This design was run with modified .lib files in place of the original ASAP7 PDK's. Gate delays, capacitances and power were changed (see the excerpt below), so these are not the results of the original ASAP7. The PDK's .lef, .gds and wire RC files are unchanged.

**config.mk**
```make
export PLATFORM = asap7
export DESIGN_NAME = vga_sync_decoder_flat
export DESIGN_NICKNAME = d
export VERILOG_FILES = /design/src/rtl/vga_timing_pkg.sv /design/src/rtl/vga_sync_decoder_if.sv /design/src/rtl/sync_edge_det.sv /design/src/rtl/vga_sync_decoder.sv /design/src/flat_wrapper.sv
export SDC_FILE = /design/constraint.sdc
export NUM_CORES = 1
export LEC_CHECK = 0
export BC_NLDM_LIB_FILES = /design/modified/asap7sc7p5t_AO_RVT_FF_nldm_211120.lib /design/modified/asap7sc7p5t_INVBUF_RVT_FF_nldm_220122.lib /design/modified/asap7sc7p5t_OA_RVT_FF_nldm_211120.lib /design/modified/asap7sc7p5t_SIMPLE_RVT_FF_nldm_211120.lib /design/modified/asap7sc7p5t_SEQ_RVT_FF_nldm_220123.lib
export BUFFER_PORTS_ARGS = -buffer_cell BUFx2_ASAP7_75t_R
export CORE_ASPECT_RATIO = 2
export CORE_MARGIN = 1.5
export CORE_UTILIZATION = 25
export CORNER = BC
export CTS_BUF_LIST = BUFx8_ASAP7_75t_R BUFx16f_ASAP7_75t_R
export CTS_CLUSTER_DIAMETER = 8
export DETAILED_ROUTE_END_ITERATION = 7
export PLACE_DENSITY_LB_ADDON = 0.15
export SLEW_MARGIN = 20
export SYNTH_ARGS = -nofsm -noshare
export SYNTH_HDL_FRONTEND = slang
export SYNTH_SLANG_ARGS = --single-unit
```
**constraint.sdc**
```tcl
# times in ps, capacitances in fF
create_clock -name clk_25 -period 644 [get_ports clk_25]
set_input_delay 96.6 -clock clk_25 [delete_from_list [all_inputs] [get_ports clk_25]]
set_output_delay 96.6 -clock clk_25 [all_outputs]
set_load 10 [all_outputs]
```
**src/rtl/vga_timing_pkg.sv**
```systemverilog
// Shared 640x480@60 raster constants and decoder state type, used by the VGA
// timing generator and the sync decoder.
package vga_timing_pkg;

   localparam int VGA_H_TOTAL     = 800;
   localparam int VGA_H_SYNC      = 96;
   localparam int VGA_H_BP        = 48;
   localparam int VGA_H_ACTIVE    = 640;
   localparam int VGA_V_TOTAL     = 525;
   localparam int VGA_V_SYNC      = 2;
   localparam int VGA_V_BP        = 33;
   localparam int VGA_V_ACTIVE    = 480;
   localparam int VGA_LOCK_FRAMES = 2;

   localparam int COORD_W = 16;

   typedef enum logic [1:0] {
      UNLOCKED,
      ACQUIRE,
      LOCKED
   } dec_state_t;

endpackage

```
**src/rtl/vga_sync_decoder_if.sv**
```systemverilog
// Sync inputs and recovered pixel-timing outputs of the VGA sync decoder.
// err_count is present only when VGA_DEC_ERR_CNT_EN is defined.
interface vga_sync_decoder_if;
   import vga_timing_pkg::*;

   logic               hsync_n;
   logic               vsync_n;
   logic [COORD_W-1:0] pixel_x;
   logic [COORD_W-1:0] pixel_y;
   logic               de;
   logic               frame_start;
   logic               locked;
   logic               timing_err;
`ifdef VGA_DEC_ERR_CNT_EN
   logic [7:0]         err_count;
`endif

   modport master (
      output hsync_n, vsync_n,
`ifdef VGA_DEC_ERR_CNT_EN
      input  err_count,
`endif
      input  pixel_x, pixel_y, de, frame_start, locked, timing_err
   );

   modport slave (
      input  hsync_n, vsync_n,
`ifdef VGA_DEC_ERR_CNT_EN
      output err_count,
`endif
      output pixel_x, pixel_y, de, frame_start, locked, timing_err
   );

endinterface

```
**src/rtl/sync_edge_det.sv**
```systemverilog
// Registers one sync input and flags its falling/rising edges from the
// registered and previous samples.
module sync_edge_det #(
   parameter logic RESET_VAL = 1'b1
) (
   input  logic clk,
   input  logic rst_n,
   input  logic sync_i,
   output logic fall_o,
   output logic rise_o
);

   logic sync_q;
   logic prev_q;

   // Reset to the idle (deasserted) level so a sync already low after reset still yields an edge.
   always_ff @(posedge clk or negedge rst_n) begin
      if (!rst_n) begin
         sync_q <= RESET_VAL;
         prev_q <= RESET_VAL;
      end else begin
         sync_q <= sync_i;
         prev_q <= sync_q;
      end
   end

   assign fall_o = prev_q & ~sync_q;
   assign rise_o = ~prev_q & sync_q;

endmodule

```
**src/rtl/vga_sync_decoder.sv**
```systemverilog
// Recovers pixel coordinates, data-enable and lock from hsync_n/vsync_n.
// Define VGA_DEC_ERR_CNT_EN to add the saturating 8-bit err_count output.
module vga_sync_decoder
   import vga_timing_pkg::*;
#(
   parameter int H_TOTAL     = VGA_H_TOTAL,
   parameter int H_SYNC      = VGA_H_SYNC,
   parameter int H_BP        = VGA_H_BP,
   parameter int H_ACTIVE    = VGA_H_ACTIVE,
   parameter int V_TOTAL     = VGA_V_TOTAL,
   parameter int V_SYNC      = VGA_V_SYNC,
   parameter int V_BP        = VGA_V_BP,
   parameter int V_ACTIVE    = VGA_V_ACTIVE,
   parameter int LOCK_FRAMES = VGA_LOCK_FRAMES
) (
   input logic               clk_25,
   input logic               rst_n,
   vga_sync_decoder_if.slave bus
);

   localparam logic [COORD_W-1:0] H_LAST      = COORD_W'(H_TOTAL - 1);
   localparam logic [COORD_W-1:0] H_SYNC_LAST = COORD_W'(H_SYNC - 1);
   localparam logic [COORD_W-1:0] H_SAT       = COORD_W'(2 * H_TOTAL);
   localparam logic [COORD_W-1:0] H_SAT_M1    = COORD_W'(2 * H_TOTAL - 1);
   localparam logic [COORD_W-1:0] H_START     = COORD_W'(H_SYNC + H_BP);
   localparam logic [COORD_W-1:0] H_END       = COORD_W'(H_SYNC + H_BP + H_ACTIVE);
   localparam logic [COORD_W-1:0] V_LAST      = COORD_W'(V_TOTAL - 1);
   localparam logic [COORD_W-1:0] V_START     = COORD_W'(V_SYNC + V_BP);
   localparam logic [COORD_W-1:0] V_END       = COORD_W'(V_SYNC + V_BP + V_ACTIVE);
   localparam int                 GF_W        = $clog2(LOCK_FRAMES + 1);
   localparam logic [GF_W-1:0]    GF_LAST     = GF_W'(LOCK_FRAMES - 1);

   logic hFall, hRise, vFall, unusedVRise;

   sync_edge_det uHsync (
      .clk    (clk_25),
      .rst_n  (rst_n),
      .sync_i (bus.hsync_n),
      .fall_o (hFall),
      .rise_o (hRise)
   );

   sync_edge_det uVsync (
      .clk    (clk_25),
      .rst_n  (rst_n),
      .sync_i (bus.vsync_n),
      .fall_o (vFall),
      .rise_o (unusedVRise)
   );

   logic [COORD_W-1:0] hPos_q, hPos_d, vPos_q, vPos_d;
   logic [COORD_W-1:0] pixelX_q, pixelY_q;
   logic               vPend_q, vPend_d;
   logic               hArmed_q, hArmed_d, vArmed_q, vArmed_d;
   logic [GF_W-1:0]    goodFrames_q, goodFrames_d;
   dec_state_t         state_q, state_d;
   logic               de_q, frameStart_q, locked_q, timingErr_q;
   logic               err, visible, lockedNext;

   // vPend remembers a vsync edge that arrived earlier in the current line.
   always_comb begin
      hPos_d  = hPos_q;
      vPos_d  = vPos_q;
      vPend_d = vPend_q;
      if (hFall) begin
         hPos_d  = '0;
         vPend_d = 1'b0;
         vPos_d  = (vFall || vPend_q) ? '0 : vPos_q + 1'b1;
      end else begin
         if (hPos_q != H_SAT) hPos_d = hPos_q + 1'b1;
         if (vFall) vPend_d = 1'b1;
      end
   end

   always_comb begin
      err = (hArmed_q && hFall && hPos_q != H_LAST)
         || (hArmed_q && hRise && hPos_q != H_SYNC_LAST)
         || (vArmed_q && vFall && vPos_q != V_LAST)
         || (hArmed_q && !hFall && hPos_q == H_SAT_M1);
      hArmed_d = !err && (hArmed_q || hFall);
      vArmed_d = !err && (vArmed_q || vFall);
   end

   always_comb begin
      state_d      = state_q;
      goodFrames_d = goodFrames_q;
      unique case (state_q)
         UNLOCKED: begin
            if (vFall && !err) begin
               state_d      = ACQUIRE;
               goodFrames_d = '0;
            end
         end
         ACQUIRE: begin
            if (err) begin
               state_d = UNLOCKED;
            end else if (vFall) begin
               goodFrames_d = goodFrames_q + 1'b1;
               if (goodFrames_q == GF_LAST) state_d = LOCKED;
            end
         end
         LOCKED: begin
            if (err) state_d = UNLOCKED;
         end
         default: state_d = UNLOCKED;
      endcase
   end

   assign visible    = (hPos_d >= H_START) && (hPos_d < H_END)
                    && (vPos_d >= V_START) && (vPos_d < V_END);
   assign lockedNext = (state_d == LOCKED);

   // Outputs are registered from next-state values so de drops together with locked.
   always_ff @(posedge clk_25 or negedge rst_n) begin
      if (!rst_n) begin
         hPos_q       <= '0;
         vPos_q       <= '0;
         vPend_q      <= 1'b0;
         hArmed_q     <= 1'b0;
         vArmed_q     <= 1'b0;
         goodFrames_q <= '0;
         state_q      <= UNLOCKED;
         pixelX_q     <= '0;
         pixelY_q     <= '0;
         de_q         <= 1'b0;
         frameStart_q <= 1'b0;
         locked_q     <= 1'b0;
         timingErr_q  <= 1'b0;
      end else begin
         hPos_q       <= hPos_d;
         vPos_q       <= vPos_d;
         vPend_q      <= vPend_d;
         hArmed_q     <= hArmed_d;
         vArmed_q     <= vArmed_d;
         goodFrames_q <= goodFrames_d;
         state_q      <= state_d;
         pixelX_q     <= visible ? hPos_d - H_START : '0;
         pixelY_q     <= visible ? vPos_d - V_START : '0;
         de_q         <= visible && lockedNext;
         frameStart_q <= lockedNext && hPos_d == H_START && vPos_d == V_START;
         locked_q     <= lockedNext;
         timingErr_q  <= err;
      end
   end

   assign bus.pixel_x     = pixelX_q;
   assign bus.pixel_y     = pixelY_q;
   assign bus.de          = de_q;
   assign bus.frame_start = frameStart_q;
   assign bus.locked      = locked_q;
   assign bus.timing_err  = timingErr_q;

`ifdef VGA_DEC_ERR_CNT_EN
   logic [7:0] errCount_q;

   always_ff @(posedge clk_25 or negedge rst_n) begin
      if (!rst_n)                            errCount_q <= '0;
      else if (err && errCount_q != 8'hFF)   errCount_q <= errCount_q + 1'b1;
   end

   assign bus.err_count = errCount_q;
`endif

endmodule

```
**src/flat_wrapper.sv**
```systemverilog
// flat-port wrapper written by rule: the top's interface ports become plain ports
module vga_sync_decoder_flat import vga_timing_pkg::*;
#(
   parameter int H_TOTAL     = VGA_H_TOTAL,
   parameter int H_SYNC      = VGA_H_SYNC,
   parameter int H_BP        = VGA_H_BP,
   parameter int H_ACTIVE    = VGA_H_ACTIVE,
   parameter int V_TOTAL     = VGA_V_TOTAL,
   parameter int V_SYNC      = VGA_V_SYNC,
   parameter int V_BP        = VGA_V_BP,
   parameter int V_ACTIVE    = VGA_V_ACTIVE,
   parameter int LOCK_FRAMES = VGA_LOCK_FRAMES
)
  (clk_25, rst_n, bus_hsync_n, bus_vsync_n, bus_pixel_x, bus_pixel_y, bus_de, bus_frame_start, bus_locked, bus_timing_err);
  vga_sync_decoder_if bus_i ();
  input logic clk_25;
  input logic rst_n;
  input wire logic [$bits(bus_i.hsync_n)-1:0] bus_hsync_n;
  input wire logic [$bits(bus_i.vsync_n)-1:0] bus_vsync_n;
  output wire logic [$bits(bus_i.pixel_x)-1:0] bus_pixel_x;
  output wire logic [$bits(bus_i.pixel_y)-1:0] bus_pixel_y;
  output wire logic [$bits(bus_i.de)-1:0] bus_de;
  output wire logic [$bits(bus_i.frame_start)-1:0] bus_frame_start;
  output wire logic [$bits(bus_i.locked)-1:0] bus_locked;
  output wire logic [$bits(bus_i.timing_err)-1:0] bus_timing_err;
  assign bus_i.hsync_n = bus_hsync_n;
  assign bus_i.vsync_n = bus_vsync_n;
  assign bus_pixel_x = bus_i.pixel_x;
  assign bus_pixel_y = bus_i.pixel_y;
  assign bus_de = bus_i.de;
  assign bus_frame_start = bus_i.frame_start;
  assign bus_locked = bus_i.locked;
  assign bus_timing_err = bus_i.timing_err;
  vga_sync_decoder #(.H_TOTAL(H_TOTAL), .H_SYNC(H_SYNC), .H_BP(H_BP), .H_ACTIVE(H_ACTIVE), .V_TOTAL(V_TOTAL), .V_SYNC(V_SYNC), .V_BP(V_BP), .V_ACTIVE(V_ACTIVE), .LOCK_FRAMES(LOCK_FRAMES)) u_core (.clk_25(clk_25), .rst_n(rst_n), .bus(bus_i));
endmodule
```
**asap7_excerpts/config.mk**
```make
# Excerpt of asap7/config.mk
# The design's config.mk overrides what is set with ?=.
export DONT_USE_CELLS          = *x1p*_ASAP7* *xp*_ASAP7*
export DONT_USE_CELLS          += SDF* ICG*
export PLACE_DENSITY ?= 0.60
export MIN_ROUTING_LAYER       ?= M2
export MIN_CLK_ROUTING_LAYER   ?= M4
export MAX_ROUTING_LAYER       ?= M7
```
**asap7_excerpts/tech.lef**
```lef
# Excerpt of asap7/lef/asap7_tech_1x_201209.lef
LAYER M1
  TYPE ROUTING ;
  DIRECTION VERTICAL ;
  PITCH 0.036 ;
  WIDTH 0.018 ;
END M1
LAYER M2
  TYPE ROUTING ;
  DIRECTION HORIZONTAL ;
  WIDTH 0.018 ;
  PITCH 0.045 0.036 ;
END M2
LAYER M3
  TYPE ROUTING ;
  DIRECTION VERTICAL ;
  PITCH 0.036 ;
  WIDTH 0.018 ;
END M3
LAYER M4
  TYPE ROUTING ;
  DIRECTION HORIZONTAL ;
  PITCH 0.048 ;
  WIDTH 0.024 ;
END M4
LAYER M5
  TYPE ROUTING ;
  DIRECTION VERTICAL ;
  PITCH 0.048 ;
  WIDTH 0.024 ;
END M5
LAYER M6
  TYPE ROUTING ;
  DIRECTION HORIZONTAL ;
  PITCH 0.064 ;
  WIDTH 0.032 ;
END M6
LAYER M7
  TYPE ROUTING ;
  DIRECTION VERTICAL ;
  PITCH 0.064 ;
  WIDTH 0.032 ;
  TYPE ROUTING ;
  DIRECTION VERTICAL ;
END M7
# Excerpt of asap7/lef/asap7sc7p5t_28_R_1x_220121a.lef
SITE asap7sc7p5t
  CLASS CORE ;
  SIZE 0.054 BY 0.270 ;
END asap7sc7p5t
```
**asap7_excerpts/setRC.tcl**
```tcl
# Excerpt of asap7/setRC.tcl
# Resistance in kohm and capacitance in fF, per um of wire. Final timing uses extracted values instead.
set_layer_rc -layer M2 -resistance 4.62311E-02 -capacitance 1.84542E-01
set_layer_rc -layer M3 -resistance 3.63251E-02 -capacitance 1.53955E-01
set_layer_rc -layer M4 -resistance 2.03083E-02 -capacitance 1.89434E-01
set_layer_rc -layer M5 -resistance 1.93005E-02 -capacitance 1.71593E-01
set_layer_rc -layer M6 -resistance 1.18619E-02 -capacitance 1.76146E-01
set_layer_rc -layer M7 -resistance 1.25311E-02 -capacitance 1.47030E-01
set_wire_rc -signal -resistance 3.23151E-02 -capacitance 1.73323E-01
set_wire_rc -clock -resistance 5.13971E-02 -capacitance 1.44549E-01
```
**asap7_excerpts/modified/cells.lib**
```liberty
/* modified .lib (not the original values) */
/* Excerpt of the modified library that the flow read. It holds, for a selection of cell families,
   the type with the most instances after synthesis of the first run. It also covers part of the
   worst setup path after synthesis of the first run. Some of that path's arcs have their delay
   table, with only the index points near the path's slews and loads. The other tables are samples,
   cut to their first index points. Units and nominal conditions, the same in each file, are given
   once. Other cells, attributes and tables are omitted. */
/* /design/modified/asap7sc7p5t_AO_RVT_FF_nldm_211120.lib (modified) */
library (asap7sc7p5t_AO_RVT_FF_nldm_211120) {
  delay_model : table_lookup;
  capacitive_load_unit (1,ff);
  leakage_power_unit : "1pW";
  time_unit : "1ps";
  voltage_unit : "1V";
  input_threshold_pct_fall : 50;
  input_threshold_pct_rise : 50;
  nom_voltage : 0.77;
  output_threshold_pct_fall : 50;
  output_threshold_pct_rise : 50;
  slew_lower_threshold_pct_fall : 10;
  slew_lower_threshold_pct_rise : 10;
  slew_upper_threshold_pct_fall : 90;
  slew_upper_threshold_pct_rise : 90;
  lu_table_template (delay_template_7x7_x1) {
    variable_1 : input_net_transition;
    variable_2 : total_output_net_capacitance;
  }
  cell (AO21x1_ASAP7_75t_R) {
    area : 0.08748;
    leakage_power () {
      value : 39.3672;
    }
    pin (Y) {
      direction : output;
      function : "(A1 * A2) + (B)";
      timing () {
        related_pin : "A1";
        timing_sense : positive_unate;
        timing_type : combinational;
        cell_rise (delay_template_7x7_x1) {
          index_1 ("5, 10");
          index_2 ("0.72, 1.44, 2.88");
          values ( \
            "13.0438, 15.4501, 19.7602", \
            "13.9726, 16.3828, 20.6872" \
          );
        }
      }
    }
    pin (A1) {
      direction : input;
      capacitance : 0.75641;
      rise_capacitance : 0.75641;
      fall_capacitance : 0.746148;
    }
    pin (A2) {
      direction : input;
      capacitance : 0.773691;
      rise_capacitance : 0.773691;
      fall_capacitance : 0.773481;
    }
    pin (B) {
      direction : input;
      capacitance : 0.774045;
      rise_capacitance : 0.764718;
      fall_capacitance : 0.774045;
    }
  }
}
/* /design/modified/asap7sc7p5t_INVBUF_RVT_FF_nldm_220122.lib (modified) */
library (asap7sc7p5t_INVBUF_RVT_FF_nldm_211120) {
  lu_table_template (delay_template_7x7_x1) {
    variable_1 : input_net_transition;
    variable_2 : total_output_net_capacitance;
  }
  power_lut_template (power_template_7x7_x1) {
    variable_1 : input_transition_time;
    variable_2 : total_output_net_capacitance;
  }
  cell (BUFx2_ASAP7_75t_R) {
    area : 0.0729;
    leakage_power () {
      value : 48.708;
    }
    pin (Y) {
      direction : output;
      function : "A";
    }
    pin (A) {
      direction : input;
      capacitance : 0.628976;
      rise_capacitance : 0.628976;
      fall_capacitance : 0.62861;
    }
  }
  cell (BUFx6f_ASAP7_75t_R) {
    area : 0.1458;
    pin (Y) {
      direction : output;
      function : "A";
      timing () {
        related_pin : "A";
        timing_sense : positive_unate;
        timing_type : combinational;
        cell_rise (delay_template_7x7_x1) {
          index_1 ("10, 20, 40");
          index_2 ("5.76, 11.52");
          values ( \
            "21.0901, 25.3417", \
            "24.8201, 29.0901", \
            "29.961, 34.3379" \
          );
        }
      }
    }
    pin (A) {
      direction : input;
      capacitance : 1.45314;
      rise_capacitance : 1.45314;
      fall_capacitance : 1.44929;
    }
  }
  cell (INVx1_ASAP7_75t_R) {
    area : 0.04374;
    leakage_power () {
      value : 18.2651;
    }
    pin (Y) {
      direction : output;
      function : "!A";
      timing () {
        related_pin : "A";
        timing_sense : negative_unate;
        timing_type : combinational;
        cell_rise (delay_template_7x7_x1) {
          index_1 ("5, 10");
          index_2 ("0.72, 1.44");
          values ( \
            "5.0451, 6.96343", \
            "6.48081, 8.59696" \
          );
        }
      }
      internal_power () {
        related_pin : "A";
        rise_power (power_template_7x7_x1) {
          index_1 ("5, 10");
          index_2 ("0.72, 1.44, 2.88");
          values ( \
            "0.157675, 0.162391, 0.16626", \
            "0.151814, 0.154652, 0.157525" \
          );
        }
      }
    }
    pin (A) {
      direction : input;
      capacitance : 0.656367;
      rise_capacitance : 0.656331;
      fall_capacitance : 0.656367;
    }
  }
}
/* /design/modified/asap7sc7p5t_OA_RVT_FF_nldm_211120.lib (modified) */
library (asap7sc7p5t_OA_RVT_FF_nldm_211120) {
  lu_table_template (delay_template_7x7_x1) {
    variable_1 : input_net_transition;
    variable_2 : total_output_net_capacitance;
  }
  cell (OA211x2_ASAP7_75t_R) {
    area : 0.11664;
    pin (Y) {
      direction : output;
      function : "(A1 * B * C) + (A2 * B * C)";
      timing () {
        related_pin : "A2";
        timing_sense : positive_unate;
        timing_type : combinational;
        cell_fall (delay_template_7x7_x1) {
          index_1 ("10, 20");
          index_2 ("1.44, 2.88");
          values ( \
            "34.8651, 38.9885", \
            "39.3927, 43.5166" \
          );
        }
      }
    }
    pin (A1) {
      direction : input;
      capacitance : 0.671046;
      rise_capacitance : 0.665432;
      fall_capacitance : 0.671046;
    }
    pin (A2) {
      direction : input;
      capacitance : 0.70732;
      rise_capacitance : 0.706883;
      fall_capacitance : 0.70732;
    }
    pin (B) {
      direction : input;
      capacitance : 0.541901;
      rise_capacitance : 0.541901;
      fall_capacitance : 0.533561;
    }
    pin (C) {
      direction : input;
      capacitance : 0.554604;
      rise_capacitance : 0.554604;
      fall_capacitance : 0.544536;
    }
  }
  cell (OAI21x1_ASAP7_75t_R) {
    area : 0.11664;
    leakage_power () {
      value : 57.692;
    }
    pin (Y) {
      direction : output;
      function : "(!A1 * !A2) + (!B)";
    }
    pin (A1) {
      direction : input;
      capacitance : 1.53662;
      rise_capacitance : 1.53662;
      fall_capacitance : 1.5189;
    }
    pin (A2) {
      direction : input;
      capacitance : 1.33786;
      rise_capacitance : 1.33624;
      fall_capacitance : 1.33786;
    }
    pin (B) {
      direction : input;
      capacitance : 1.70982;
      rise_capacitance : 1.70905;
      fall_capacitance : 1.70982;
    }
  }
}
/* /design/modified/asap7sc7p5t_SIMPLE_RVT_FF_nldm_211120.lib (modified) */
library (asap7sc7p5t_SIMPLE_RVT_FF_nldm_250407) {
  lu_table_template (delay_template_7x7) {
    variable_1 : input_net_transition;
    variable_2 : total_output_net_capacitance;
  }
  power_lut_template (power_template_7x7) {
    variable_1 : input_transition_time;
    variable_2 : total_output_net_capacitance;
  }
  cell (AND4x1_ASAP7_75t_R) {
    area : 0.10206;
    cell_leakage_power : 43.8113;
    leakage_power () {
      value : 43.8113;
    }
    pin (Y) {
      direction : output;
      function : "(A * B * C * D)";
      internal_power () {
        related_pin : "D";
        rise_power (power_template_7x7) {
          index_1 ("5, 10");
          index_2 ("0.72, 1.44, 2.88");
          values ( \
            "0.387057, 0.394389, 0.406486", \
            "0.377109, 0.384301, 0.39591" \
          );
        }
      }
    }
    pin (A) {
      direction : input;
      capacitance : 0.821987;
      rise_capacitance : 0.820485;
      fall_capacitance : 0.821987;
    }
    pin (B) {
      direction : input;
      capacitance : 0.767324;
      rise_capacitance : 0.767324;
      fall_capacitance : 0.754145;
    }
    pin (C) {
      direction : input;
      capacitance : 0.765139;
      rise_capacitance : 0.765139;
      fall_capacitance : 0.75079;
    }
    pin (D) {
      direction : input;
      capacitance : 0.78757;
      rise_capacitance : 0.78757;
      fall_capacitance : 0.77231;
    }
  }
  cell (AND5x2_ASAP7_75t_R) {
    area : 0.2916;
    pin (Y) {
      direction : output;
      function : "(A * B * C * D * E)";
      timing () {
        related_pin : "C";
        timing_sense : positive_unate;
        timing_type : combinational;
        cell_rise (delay_template_7x7) {
          index_1 ("5, 10, 20");
          index_2 ("5.76, 11.52, 23.04");
          values ( \
            "36.2046, 45.7581, 62.7414", \
            "37.2411, 46.7628, 63.7469", \
            "39.0119, 48.5386, 65.5264" \
          );
        }
      }
    }
    pin (A) {
      direction : input;
      capacitance : 1.35829;
      rise_capacitance : 1.3541;
      fall_capacitance : 1.35829;
    }
    pin (B) {
      direction : input;
      capacitance : 1.29825;
      rise_capacitance : 1.29825;
      fall_capacitance : 1.25949;
    }
    pin (C) {
      direction : input;
      capacitance : 1.33799;
      rise_capacitance : 1.33799;
      fall_capacitance : 1.29889;
    }
    pin (D) {
      direction : input;
      capacitance : 1.29636;
      rise_capacitance : 1.29636;
      fall_capacitance : 1.25281;
    }
    pin (E) {
      direction : input;
      capacitance : 1.28171;
      rise_capacitance : 1.28171;
      fall_capacitance : 1.23812;
    }
  }
  cell (NAND2x1_ASAP7_75t_R) {
    area : 0.08748;
    cell_leakage_power : 50.3857;
    leakage_power () {
      value : 50.3857;
    }
    pin (Y) {
      direction : output;
      function : "(!A) + (!B)";
      timing () {
        related_pin : "A";
        timing_sense : negative_unate;
        timing_type : combinational;
        cell_rise (delay_template_7x7) {
          index_1 ("5, 10, 20");
          index_2 ("0.72, 1.44, 2.88");
          values ( \
            "7.83249, 9.85477, 13.7858", \
            "9.48792, 11.5223, 15.4801", \
            "12.4172, 14.8378, 18.9516" \
          );
        }
      }
    }
    pin (A) {
      direction : input;
      capacitance : 1.1653;
      rise_capacitance : 1.1653;
      fall_capacitance : 1.12893;
    }
    pin (B) {
      direction : input;
      capacitance : 1.16699;
      rise_capacitance : 1.16526;
      fall_capacitance : 1.16699;
    }
  }
  cell (NOR2x1_ASAP7_75t_R) {
    area : 0.08748;
    cell_leakage_power : 22.4777;
    leakage_power () {
      value : 22.4777;
    }
    pin (Y) {
      direction : output;
      function : "(!A * !B)";
    }
    pin (A) {
      direction : input;
      capacitance : 1.1766;
      rise_capacitance : 1.13697;
      fall_capacitance : 1.1766;
    }
    pin (B) {
      direction : input;
      capacitance : 1.19253;
      rise_capacitance : 1.19253;
      fall_capacitance : 1.19041;
    }
  }
  cell (NOR2x2_ASAP7_75t_R) {
    area : 0.1458;
    pin (Y) {
      direction : output;
      function : "(!A * !B)";
      timing () {
        related_pin : "B";
        timing_sense : negative_unate;
        timing_type : combinational;
        cell_rise (delay_template_7x7) {
          index_1 ("20, 40");
          index_2 ("2.88, 5.76");
          values ( \
            "15.8903, 21.8328", \
            "20.1258, 27.9048" \
          );
        }
      }
    }
    pin (A) {
      direction : input;
      capacitance : 2.27697;
      rise_capacitance : 2.20188;
      fall_capacitance : 2.27697;
    }
    pin (B) {
      direction : input;
      capacitance : 2.40471;
      rise_capacitance : 2.40471;
      fall_capacitance : 2.40015;
    }
  }
  cell (OR2x6_ASAP7_75t_R) {
    area : 0.17496;
    pin (Y) {
      direction : output;
      function : "(A) + (B)";
      timing () {
        related_pin : "B";
        timing_sense : positive_unate;
        timing_type : combinational;
        cell_fall (delay_template_7x7) {
          index_1 ("20, 40");
          index_2 ("2.88, 5.76");
          values ( \
            "30.8914, 33.7306", \
            "36.2935, 39.2144" \
          );
        }
      }
    }
    pin (A) {
      direction : input;
      capacitance : 1.17974;
      rise_capacitance : 1.17974;
      fall_capacitance : 1.17877;
    }
    pin (B) {
      direction : input;
      capacitance : 1.1747;
      rise_capacitance : 1.14837;
      fall_capacitance : 1.1747;
    }
  }
  cell (OR3x1_ASAP7_75t_R) {
    area : 0.08748;
    cell_leakage_power : 37.8595;
    leakage_power () {
      value : 37.8595;
    }
    pin (Y) {
      direction : output;
      function : "(A) + (B) + (C)";
    }
    pin (A) {
      direction : input;
      capacitance : 0.692917;
      rise_capacitance : 0.692917;
      fall_capacitance : 0.691615;
    }
    pin (B) {
      direction : input;
      capacitance : 0.649978;
      rise_capacitance : 0.637548;
      fall_capacitance : 0.649978;
    }
    pin (C) {
      direction : input;
      capacitance : 0.685044;
      rise_capacitance : 0.671153;
      fall_capacitance : 0.685044;
    }
  }
  cell (TIEHIx1_ASAP7_75t_R) {
    area : 0.04374;
    cell_leakage_power : 0.389181;
    leakage_power () {
      value : 0.389181;
    }
    pin (H) {
      direction : output;
      function : "1";
    }
  }
  cell (XNOR2x2_ASAP7_75t_R) {
    area : 0.16038;
    cell_leakage_power : 104.968;
    leakage_power () {
      value : 104.968;
    }
    pin (Y) {
      direction : output;
      function : "(A * B) + (!A * !B)";
      timing () {
        related_pin : "A";
        timing_sense : non_unate;
        timing_type : combinational;
        cell_rise (delay_template_7x7) {
          index_1 ("5, 10, 20");
          index_2 ("1.44, 2.88, 5.76");
          values ( \
            "21.9794, 24.3829, 28.6979", \
            "23.2041, 25.6133, 29.924", \
            "25.3477, 27.7538, 32.0756" \
          );
        }
      }
    }
    pin (A) {
      direction : input;
      capacitance : 1.40691;
      rise_capacitance : 1.39858;
      fall_capacitance : 1.40691;
    }
    pin (B) {
      direction : input;
      capacitance : 1.31864;
      rise_capacitance : 1.31864;
      fall_capacitance : 1.19368;
    }
  }
}
/* /design/modified/asap7sc7p5t_SEQ_RVT_FF_nldm_220123.lib (modified) */
library (asap7sc7p5t_SEQ_RVT_FF_nldm_220123) {
  lu_table_template (delay_template_7x7) {
    variable_1 : input_net_transition;
    variable_2 : total_output_net_capacitance;
  }
  power_lut_template (passive_power_template_7x1) {
    variable_1 : input_transition_time;
  }
  cell (DFFASRHQNx1_ASAP7_75t_R) {
    area : 0.37908;
    leakage_power () {
      value : 162.07;
    }
    pin (QN) {
      direction : output;
      function : "IQN";
      timing () {
        related_pin : "CLK";
        timing_sense : non_unate;
        timing_type : rising_edge;
        cell_fall (delay_template_7x7) {
          index_1 ("5, 10");
          index_2 ("2.88, 5.76, 11.52");
          values ( \
            "57.5106, 69.3596, 88.4686", \
            "59.4022, 71.2476, 90.3559" \
          );
        }
      }
    }
    pin (CLK) {
      direction : input;
      capacitance : 0.613845;
      rise_capacitance : 0.613845;
      fall_capacitance : 0.613609;
      internal_power () {
        when : "(!D * !RESETN * !SETN * !QN)";
        rise_power (passive_power_template_7x1) {
          index_1 ("5, 10");
          values ( \
            "0.217425, 0.214279" \
          );
        }
      }
    }
    pin (D) {
      direction : input;
      capacitance : 0.760583;
      rise_capacitance : 0.760583;
      fall_capacitance : 0.757023;
    }
    pin (RESETN) {
      direction : input;
      capacitance : 0.979549;
      rise_capacitance : 0.979549;
      fall_capacitance : 0.97637;
    }
    pin (SETN) {
      direction : input;
      capacitance : 1.42064;
      rise_capacitance : 1.41777;
      fall_capacitance : 1.42064;
    }
    ff (IQN,IQNN) {
      clear : "!SETN";
      clocked_on : "CLK";
      next_state : "!D";
      preset : "!RESETN";
    }
  }
}
```
# results with the modified .lib
# Use of the excerpt's cells after synthesis of the first run
# synth_cell_usage
cell_type	n	area_um2
DFFASRHQNx1	65	24.640
INVx1	53	2.318
NAND2x1	24	2.100
BUFx2	24	1.750
AND4x1	23	2.347
OR3x1	16	1.400
XNOR2x2	10	1.604
AO21x1	9	0.787
NOR2x1	9	0.787
OAI21x1	8	0.933
OA211x2	3	0.350
AND5x2	2	0.583
BUFx6f	2	0.292
OR2x6	1	0.175
NOR2x2	1	0.146
TIEHIx1	1	0.044
other types (23)	106	11.620
total	357	51.876

# Slew, load and delay along the worst setup path after synthesis of the first run
# OpenSTA, ideal clock, no wires.
# synth_path_start
path_kind	reg2reg
launch_clock_arrival_ps	0.0
# synth_path_arcs
cell_type	arc	edges	input_slew_ps	load_fF	arc_delay_ps
DFFASRHQNx1	CLK->QN	rise->fall	0.0	5.30	65.6
OR4x2	C->Y	fall->fall	47.1	5.83	66.0
OR3x2	A->Y	fall->fall	33.6	5.30	52.8
OR3x2	C->Y	fall->fall	28.5	3.09	44.5
OR2x6	B->Y	fall->fall	21.2	4.13	32.4
OA211x2	A2->Y	fall->fall	13.9	0.67	34.4
OR4x1	D->Y	fall->fall	13.8	2.40	46.3
NOR2x2	B->Y	fall->rise	25.9	3.56	18.7
BUFx6f	A->Y	rise->rise	24.3	8.76	28.2
AND5x2	C->Y	rise->rise	18.3	0.76	30.5
# synth_path_end
arrival_time_ps	419.4
t_required_ps	625.5
path_slack_ps	206.1

# results with the modified .lib
==> out/qor.yml, run 1 <==
outcome: "completed"
layout_common_cells: "DFFASRHQNx1 (65), TIEHIx1 (65), INVx1 (54)"
netlist_top_cells_area: "DFFASRHQNx1 (47%), AND4x1 (4.5%), INVx1 (4.5%)"
fmax_mhz: 2000
crit_fanout: 20
drt_iter0_drc: 32
place_congestion: 0.520
worstSetupEndpointType: "register"
ant_nets: 0
critical_path_arrival_ps: 547
ios: 40
synth_top_cell_area_share_pct: 47.5
rsz0062_at_grt: "false"
cp-start-kind: "register"
post-cts-setup-buffer-count: 0
async_reset_ff_share_pct: 100
drv_cap: 0
reg2reg_depth: 8
power-per-cell-area_mw_per_mm2: 5840
irDropWorstVdd_v: 0.00160
grt_pass1_vias: 3177
clock_latency_ps: 64
synth-seq-area-share_pct: 47.5
slew_headroom_pct: 30.8
wl_per_cell_microns: 1.89
cts.root.buffer_cell: "BUFx8"
hpwl_microns: 874
cts_buffers: 9
dr_wl_m3_microns: 667
crit_end: "u_core.bus.pixel_y[4]"
finClkSkew_ps: 3.39
clkTransAtPathRegs_ps: 19
synth-warning-count: 1
grt_pass1_wl_microns: 1750
crit_required_ps: 691
clk_path_buf_depth: 2
critical_path_class: "reg2reg"
cts_resized: 0
netlist-cell-type-count: 39
reg2reg_from: "u_core.vPos_q[1]"
tns_ps: 0
grt_max_degree: 36
layoutNonFillerInstCount: 599
wl_m2_microns: 385
wl_m4_microns: 46
r2r_setup_slack_ps: 144
area_growth_pct: 18.6
grtUsageTotal_pct: 4.58
crit_path_start: "u_core.vPos_q[1]"
die_area_sq_um: 308
hold_violations: 0
p_leak_uw: 0.0189
n_fill_cell: 995
holdPathStages: 1
cts.htree.levels: 3
post-route-period-util_pct: 77.7
cts_sinks: 65
viasPerCell: 5.57
synth_seq_cells: 65
portBuffers: 26
wl_microns: 1130
slew_violations: 0
drc_errors: 0
cts_tree: "done"
gr-total-overflow: 0
drive_above_1_share_pct: 24.7
via_count: 3339
worst_pin_slew_ps: 221
antenna_cells: 0
setup_viol: 0
period_minus_slack_ps: 500
dp_cells: 583
yosys.area.top_type: "DFFASRHQNx1"
regArea_sq_um: 24.6
fin_area_sq_um: 61.5
syn_avg_cell_area_sq_um: 0.145
placed_area_sq_um: 59.4
initial_core_util_pct: 25.2
fp.dieH_microns: 23.4
firstDrtPassIters: 3
synth_flop_cell: "DFFASRHQNx1"
hold_buffers: 0
die_w_microns: 13.2
rr_endpoint: "u_core.bus.pixel_y[4]"
min_path_type: "in2reg"
fin_nets: 448
fp-row-count: 75
mappedNetlistArea_sq_um: 51.9
multi_input_area_sq_um: 22.6
synth_cells: 357
core_sq_um: 206
-- cell usage after synthesis (all sizes together) (2+ instances only) --
master      n
BUF        28
OAI21       8
AND3       20
AO21        9
NOR3        2
AND2       16
XOR2        9
DFFASRHQN  65
NOR2       10
NAND3       3
OR4         9
OA211       3
AND4       32
AO221       2
OR5         4
AOI21       8
NAND2      24
OR2         7
OR3        19
OA21        4
XNOR2      10
INV        53
AND5        7
-- per-layer routing --
layer,vias to the layer above,global-route usage [%],part of all wire [%]
M5,0,1.94,3.0
M1,1294,-,-
M6,0,0,0
M2,1918,7.96,34
M3,103,10.8,59
M7,-,0,0
M4,24,1.31,4.1
-- critical path, stage by stage (launching register included) --
cell,delay (ps)
DFFASRHQNx1,82
OR2x2,40
OR4x1,87
OR3x1,55
NAND3x1,29
OA211x2,43
AND4x1,26
AO21x1,66
AND4x2,47
-- power by group --
part / switching, uW / internal [uW]
clock network: 71.1 / 80.8
logic: 62.3 / 44.0
registers: 23.9 / 77.0
-- layout make-up --
type,instances,share of cell area [%]
timing repair buffer,28,3.37
tap,150,7.11
multi-input combinational,209,36.7
clock inverter,7,0.877
inverter,53,3.77
clock buffer,9,2.56
sequential,65,40.1
tie,78,5.55
-- state kept, by name (all words and copies together), names as in the netlist, 2 cells and up --
signal,count
u_core.vPos_q,16
u_core.bus.pixel_y,9
u_core.goodFrames_q,2
u_core.bus.pixel_x,10
u_core.hPos_q,16
-- stage by stage --
stage	hold slack, ps	total power [uW]	setup WS, ps	utilization [%]
final	32.4	359	144	29.9
after floorplan	44.6	197	206	-
after global placement	45.9	209	159	28.9
after CTS	28.6	364	147	29.9
after global routing	28.4	374	131	29.9
after detailed placement	46.7	209	151	28.9
-- cells by family after synthesis --
kind of cell	count (synthesis)	share of synthesized area (%)
and+or+nand+nor	153	29.7
buffers and inverters	81	8.80
DFF	65	47.5
AOI/OAI and AO/OA	37	7.93
xor gates and xnor gates	19	5.87
other	2	0.169
-- how the worst min path moves through the flow --
stage                              start                    to  slack [ps]
CTS                          bus_vsync_n  u_core.uVsync.sync_q          29
detailed placement  u_core.uVsync.sync_q  u_core.uVsync.prev_q          47
global route                 bus_vsync_n  u_core.uVsync.sync_q          28
finish                       bus_vsync_n  u_core.uVsync.sync_q          32
global placement    u_core.uVsync.sync_q  u_core.uVsync.prev_q          46
floorplan           u_core.uVsync.sync_q  u_core.uVsync.prev_q          45
Power figures use the tool's default switching activity.
==> run 2: changes to the inputs <==
Clock period 644 ps to 414 ps, I/O delays scaled along.
# results with the modified .lib
==> run 2 against run 1 <==
  * Total power is 58% higher
  * Maximum frequency up 22%
  * Clock power grew 48%
  * Worst hold slack lost 15 ps
  * Critical path depth is the same
  * Sequential share of layout area is 2.5 points lower
  * Count of clock-buffer cells in the layout did not move
  * Die area did not move
  * Wire length rose by 8.3%
  * Critical endpoint is now u_core.bus.pixel_y[1]
==> out/qor.yml, run 2 (same netlist as run 1, synthesis figures left out) <==
outcome: "completed"
fmax_mhz: 2450  # +22%
min_path_type: "in2reg"
initial_core_util_pct: 25.2  # unchanged
die_area_sq_um: 308  # unchanged
setup_viol: 0  # unchanged
critical_path_class: "reg2reg"
core_sq_um: 206  # unchanged
fp.dieH_microns: 23.4  # unchanged
clk_path_buf_depth: 2  # unchanged
portBuffers: 26  # unchanged
cts_buffers: 9  # unchanged
cp-start-kind: "register"
multi_input_area_sq_um: 22.9  # +1.5%
clkTransAtPathRegs_ps: 17  # about the same
cts.root.buffer_cell: "BUFx8"
layout_common_cells: "DFFASRHQNx1 (65), TIEHIx1 (65), INVx1 (53)"
drv_cap: 0  # unchanged
cts_sinks: 65  # unchanged
power_frac_clock_pct: 39.5  # -2.8 points
fin_area_sq_um: 65.6  # +6.7%
p_leak_uw: 0.0223  # +18%
dp_cells: 621  # +6.5%
dr_wl_m3_microns: 753  # +13%
hpwl_microns: 967  # +11%
die_w_microns: 13.2  # unchanged
wl_m2_microns: 390  # +1.3%
rsz0062_at_grt: "true"
drive_above_1_share_pct: 32.3  # +7.5 points
placed_area_sq_um: 62.9  # +5.9%
firstDrtPassIters: 4  # +1
crit_required_ps: 460  # -231 ps
slew_headroom_pct: 34.6  # +3.8 points
internal_power_uw: 329  # +63%
ios: 40  # unchanged
cpPeakStageDelay_ps: 64  # -23 ps
gr-total-overflow: 0  # unchanged
regArea_sq_um: 24.6  # unchanged
switching_power_uw: 240  # +53%
finClkSkew_ps: 3.60  # +0.211 ps
hold_violations: 0  # unchanged
grt_max_degree: 32  # -11%
fin_nets: 493  # +10%
irDropWorstVdd_v: 0.00252  # +58%
final_core_util_pct: 31.9  # +2.0 points
power-per-cell-area_mw_per_mm2: 8670  # +49%
post-route-period-util_pct: 98.8  # +21 points
area_growth_pct: 26.5
wl_m4_microns: 53  # +15%
r2r_setup_slack_ps: 5  # -139 ps
crit_chain: "OR4x1, OR3x2, OR3x2, OR2x6, OA211x2, OR4x2, NOR2x2, AND5x1"
cts.htree.levels: 3  # unchanged
ant_nets: 0  # unchanged
worst_pin_slew_ps: 209  # -12.2 ps
antenna_cells: 0  # unchanged
wl_microns: 1230  # +8.3%
sequentialPowerShare_pct: 24.2  # -3.9 points
clock_latency_ps: 64  # about the same
via_count: 3562  # +6.7%
path_common_cell: "OR3x2"
drt_iter0_drc: 103  # +220%
layoutNonFillerInstCount: 643  # +7.3%
pwr-share-comb_pct: 36.3  # +6.7 points
worstSetupEndpointType: "register"
grtUsageTotal_pct: 5.03  # +0.45 points
wl_per_cell_microns: 1.91  # +0.88%
slew_violations: 0  # unchanged
grt_pass1_wl_microns: 1920  # +9.7%
place_congestion: 0.531  # +2.2%
p_total_uw: 569  # +58%
critical_path_arrival_ps: 455  # -92 ps
cp_slowest_cell: "OR4x2"
fp-row-count: 75  # unchanged
viasPerCell: 5.54  # -0.62%
n_fill_cell: 1023  # +2.8%
drc_errors: 0  # unchanged
hold_slack_ps: 17.3  # -15.1 ps
grt_pass1_vias: 3516  # +11%
period_minus_slack_ps: 409  # -91.5 ps
cts_tree: "done"
swShare_pct: 42.2  # -1.6 points
crit_fanout: 6  # -70%
run 2: cell count changes in the layout (fill, tap and decap cells not counted):
cell	change
OR3x1	-1
OR3x2	+1
INVx1	-1
INVx2	+4
INVx3	-2
INVx4	-1
BUFx6f	+3
BUFx2	+2
NOR2x2	+2
OR4x1	-2
OR4x2	+2
INVx5	-1
BUFx3	+38
run 2: metal layers:
layer	vias up	part of all wire (%)	track usage [%]
M7	-	0	0
M6	0	0	0
M5	0	2.5	1.88
M4	22	4.3	1.26
M3	120	61	12.7
M2	2035	32	8.10
M1	1385	-	-
run 2: stage by stage:
stage	setup TNS, ps	setup slack [ps]
floorplan	-253	-16.1
global placement	-28.8	-4.23
detailed placement	-24.8	-4.40
CTS	0	0.686
global route	-26.8	-4.25
finish	0	5.03
run 2: worst paths after layout:
kind / from / endpoint / cells after the start
min reg2reg: u_core.uVsync.sync_q / u_core.uVsync.prev_q / 1
max: u_core.hPos_q[5] / u_core.bus.pixel_y[1] / 8
min in group asynchronous: rst_n / u_core.bus.pixel_y[7] / 1
min: bus_vsync_n / u_core.uVsync.sync_q / 2
max reg2reg: u_core.hPos_q[5] / u_core.bus.pixel_y[1] / 8
max in group asynchronous: rst_n / u_core.vPos_q[13] / 2
run 2: area by class of cell:
type | count | area share [%]
Clock buffer | 9 | 2.40
Multi-Input combinational cell | 211 | 34.9
Tie cell | 78 | 5.20
Tap cell | 150 | 6.67
Inverter | 53 | 3.53
Clock inverter | 6 | 0.600
Timing Repair Buffer | 71 | 9.11
Sequential cell | 65 | 37.6
run 2: repair_timing:
action,CTS,global route
cloned,2,0
pin swaps,4,7
hold buffers,2,0
gates resized for setup,3,2
setup endpoints to repair,20,21
hold endpoints to repair,2,0
setup buffers,0,3
run 2: worst max-delay path: cells and delay by family (launching register included):
| family | cells | cell delay, ps |
|---|---|---|
| AOI/OAI and AO/OA | 1 | 34 |
| DFF | 1 | 57 |
| and+or+nand+nor | 7 | 297 |
run 2: power by group through the flow:
stage / registers (uW) / logic [uW] / clock network, uW
2_1_floorplan: 147 / 159 / 0
3_3_place_gp: 141 / 206 / 0
3_5_place_dp: 141 / 207 / 0
4_1_cts: 138 / 208 / 229
5_1_grt: 139 / 216 / 237
6_report: 138 / 207 / 225
==> run 3: changes to the inputs <==
Settings changed: CORE_ASPECT_RATIO 2 to 0.5.
# results with the modified .lib
==> run 3 against run 2 <==
  * Total power increased by 3.3%
  * Register-to-register slack improved by 9 ps
  * Highest routed layer unchanged
  * Cell count decreased by 13%
  * Clock power increased by 8.9%
  * Utilization decreased by 0.94 points
  * Global-route usage decreased by 0.63 points
  * Largest cell class unchanged
  * Worst hold slack got worse by 0.98 ps
  * Die area about the same
  * Worst setup slack improved by 9.4 ps
  * Maximum frequency increased by 2.3%
  * Non-clock buffer count decreased by 6
  * Count of clock-buffer cells in the layout unchanged
==> out/qor.yml, run 3 (same netlist as run 1, synthesis figures left out) <==
critical_path_class: "reg2reg"
crit_fanout: 13  # +7
holdPathStages: 2  # unchanged
post-route-period-util_pct: 96.5  # -2.3 points
antenna_cells: 0  # unchanged
reg2reg_depth: 9  # +1
wl_microns: 1090  # -11%
fp.dieH_microns: 13.2  # -44%
core_sq_um: 203  # -1.1%
crit_required_ps: 459  # about the same
min_path_type: "in2reg"
power_frac_clock_pct: 41.7  # +2.2 points
cts.root.buffer_cell: "BUFx8"
hold_violations: 0  # unchanged
gr-total-overflow: 0  # unchanged
r2r_setup_slack_ps: 14  # +9 ps
hp-start: "bus_hsync_n"
swShare_pct: 43.2  # +1.0 points
period_minus_slack_ps: 400  # -9.37 ps
n_fill_cell: 997  # -2.5%
slew_headroom_pct: 37.9  # +3.2 points
rsz0062_at_grt: "false"
whs_endpoint: "u_core.uHsync.sync_q"
drt_iter0_drc: 119  # +16%
worst_pin_slew_ps: 199  # -10.4 ps
clock_latency_ps: 64  # about the same
drv_cap: 0  # unchanged
pwr-share-comb_pct: 34.8  # -1.5 points
sequentialPowerShare_pct: 23.5  # -0.7 points
outcome: "completed"
ant_nets: 0  # unchanged
cts_buffers: 9  # unchanged
reg2reg_from: "u_core.hPos_q[3]"
cts.htree.levels: 3  # unchanged
cts_resized: 0  # -3
grt_max_degree: 47  # +47%
grt_pass1_vias: 3366  # -4.3%
clkTransAtPathRegs_ps: 20  # +3 ps
hold_buffers: 2  # unchanged
layoutNonFillerInstCount: 560  # -13%
tns_ps: 0  # unchanged
critical_path_arrival_ps: 445  # -11 ps
dp_cells: 542  # -13%
post-cts-setup-buffer-count: 0  # unchanged
grtUsageTotal_pct: 4.40  # -0.63 points
worstSetupEndpointType: "register"
p_total_uw: 588  # +3.3%
p_leak_uw: 0.0218  # -2.1%
drc_errors: 0  # unchanged
setup_viol: 0  # unchanged
hold_slack_ps: 16.4  # -0.976 ps
finClkSkew_ps: 4.58  # +0.981 ps
layout_common_cells: "DFFASRHQNx1 (65), TIEHIx1 (65), INVx1 (53)"
drive_above_1_share_pct: 30.7  # -1.6 points
power-per-cell-area_mw_per_mm2: 9330  # +7.6%
place_congestion: 0.548  # +3.2%
clk_path_buf_depth: 2  # unchanged
slew_violations: 0  # unchanged
irDropWorstVdd_v: 0.00279  # +10%
hpwl_microns: 837  # -13%
cts_sinks: 65  # unchanged
cts_tree: "done"
initial_core_util_pct: 25.5  # +0.27 points
wl_per_cell_microns: 1.95  # +2.1%
internal_power_uw: 334  # +1.4%
viasPerCell: 6.37  # +15%
grt_pass1_wl_microns: 1740  # -9.5%
die_w_microns: 23.4  # +77%
firstDrtPassIters: 3  # -1
cp-start-kind: "register"
ios: 40  # unchanged
fp-row-count: 37  # -51%
via_count: 3566  # +0.11%
switching_power_uw: 254  # +5.8%
fin_nets: 485  # -1.6%
portBuffers: 26  # unchanged
fmax_mhz: 2500  # +2.3%
area_growth_pct: 21.4
rr_endpoint: "u_core.bus.pixel_y[1]"
die_area_sq_um: 308  # about the same
==> run 3: final cells by class <==
type | instances | area, sq um | share of cell area, %
Clock buffer | 9 | 1.57 | 2.50
Clock inverter | 7 | 0.846 | 1.34
Inverter | 53 | 2.32 | 3.68
Multi-Input combinational cell | 209 | 22.6 | 35.8
Sequential cell | 65 | 24.6 | 39.1
Tap cell | 74 | 2.16 | 3.43
Tie cell | 78 | 3.41 | 5.42
Timing Repair Buffer | 65 | 5.47 | 8.68
==> run 3: power by group through the flow <==
stage	combinational [uW]	sequential [uW]	clock, uW
final	205	138	245
after global routing	214	140	258
after CTS	206	139	250
after detailed placement	205	141	0
after global placement	205	141	0
after floorplan	159	147	0
==> run 3: how the worst max path moves through the flow <==
stage | start | to | slack [ps] | depth (start not counted)
6_report | u_core.hPos_q[3] | u_core.bus.pixel_y[1] | 14 | 9
5_1_grt | u_core.vPos_q[6] | u_core.bus.pixel_y[1] | 6 | 9
4_1_cts | u_core.vPos_q[6] | u_core.bus.pixel_y[1] | 16 | 9
3_5_place_dp | u_core.hPos_q[3] | u_core.bus.pixel_x[7] | 22 | 9
3_3_place_gp | u_core.hPos_q[5] | u_core.bus.pixel_x[7] | 22 | 9
2_1_floorplan | u_core.hPos_q[1] | u_core.bus.pixel_x[7] | -16 | 9
==> run 3: metal layers <==
metal	part of all wire (%)	track usage, %	wire length [microns]	vias up
M1	-	-	-	1368
M2	47	10.7	510	2051
M3	46	8.24	507	115
M4	3.9	1.30	43	32
M5	2.7	1.28	30	0
M6	0	0	0	0
M7	0	0	0	-
==> run 3: worst max-delay path, cell delays in order (launching register included) <==
cell and delay [ps]:
DFFASRHQNx1 57, OR4x2 52, OR3x2 39, OR3x2 41, OR2x6 33, OA211x2 35, OR4x1 42, NOR2x2 17
BUFx6f 28, AND5x1 33
==> run 3: metrics by stage <==
| step | setup WS [ps] | area [sq um] | util [%] |
|---|---|---|---|
| after floorplan | -16.1 | 55.3 | - |
| after global placement | 21.8 | 60.4 | 29.7 |
| after detailed placement | 21.7 | 60.4 | 29.7 |
| after CTS | 15.7 | 63.0 | 31.0 |
| after global routing | 6.36 | 63.0 | 31.0 |
| final | 14.4 | 63.0 | 31.0 |
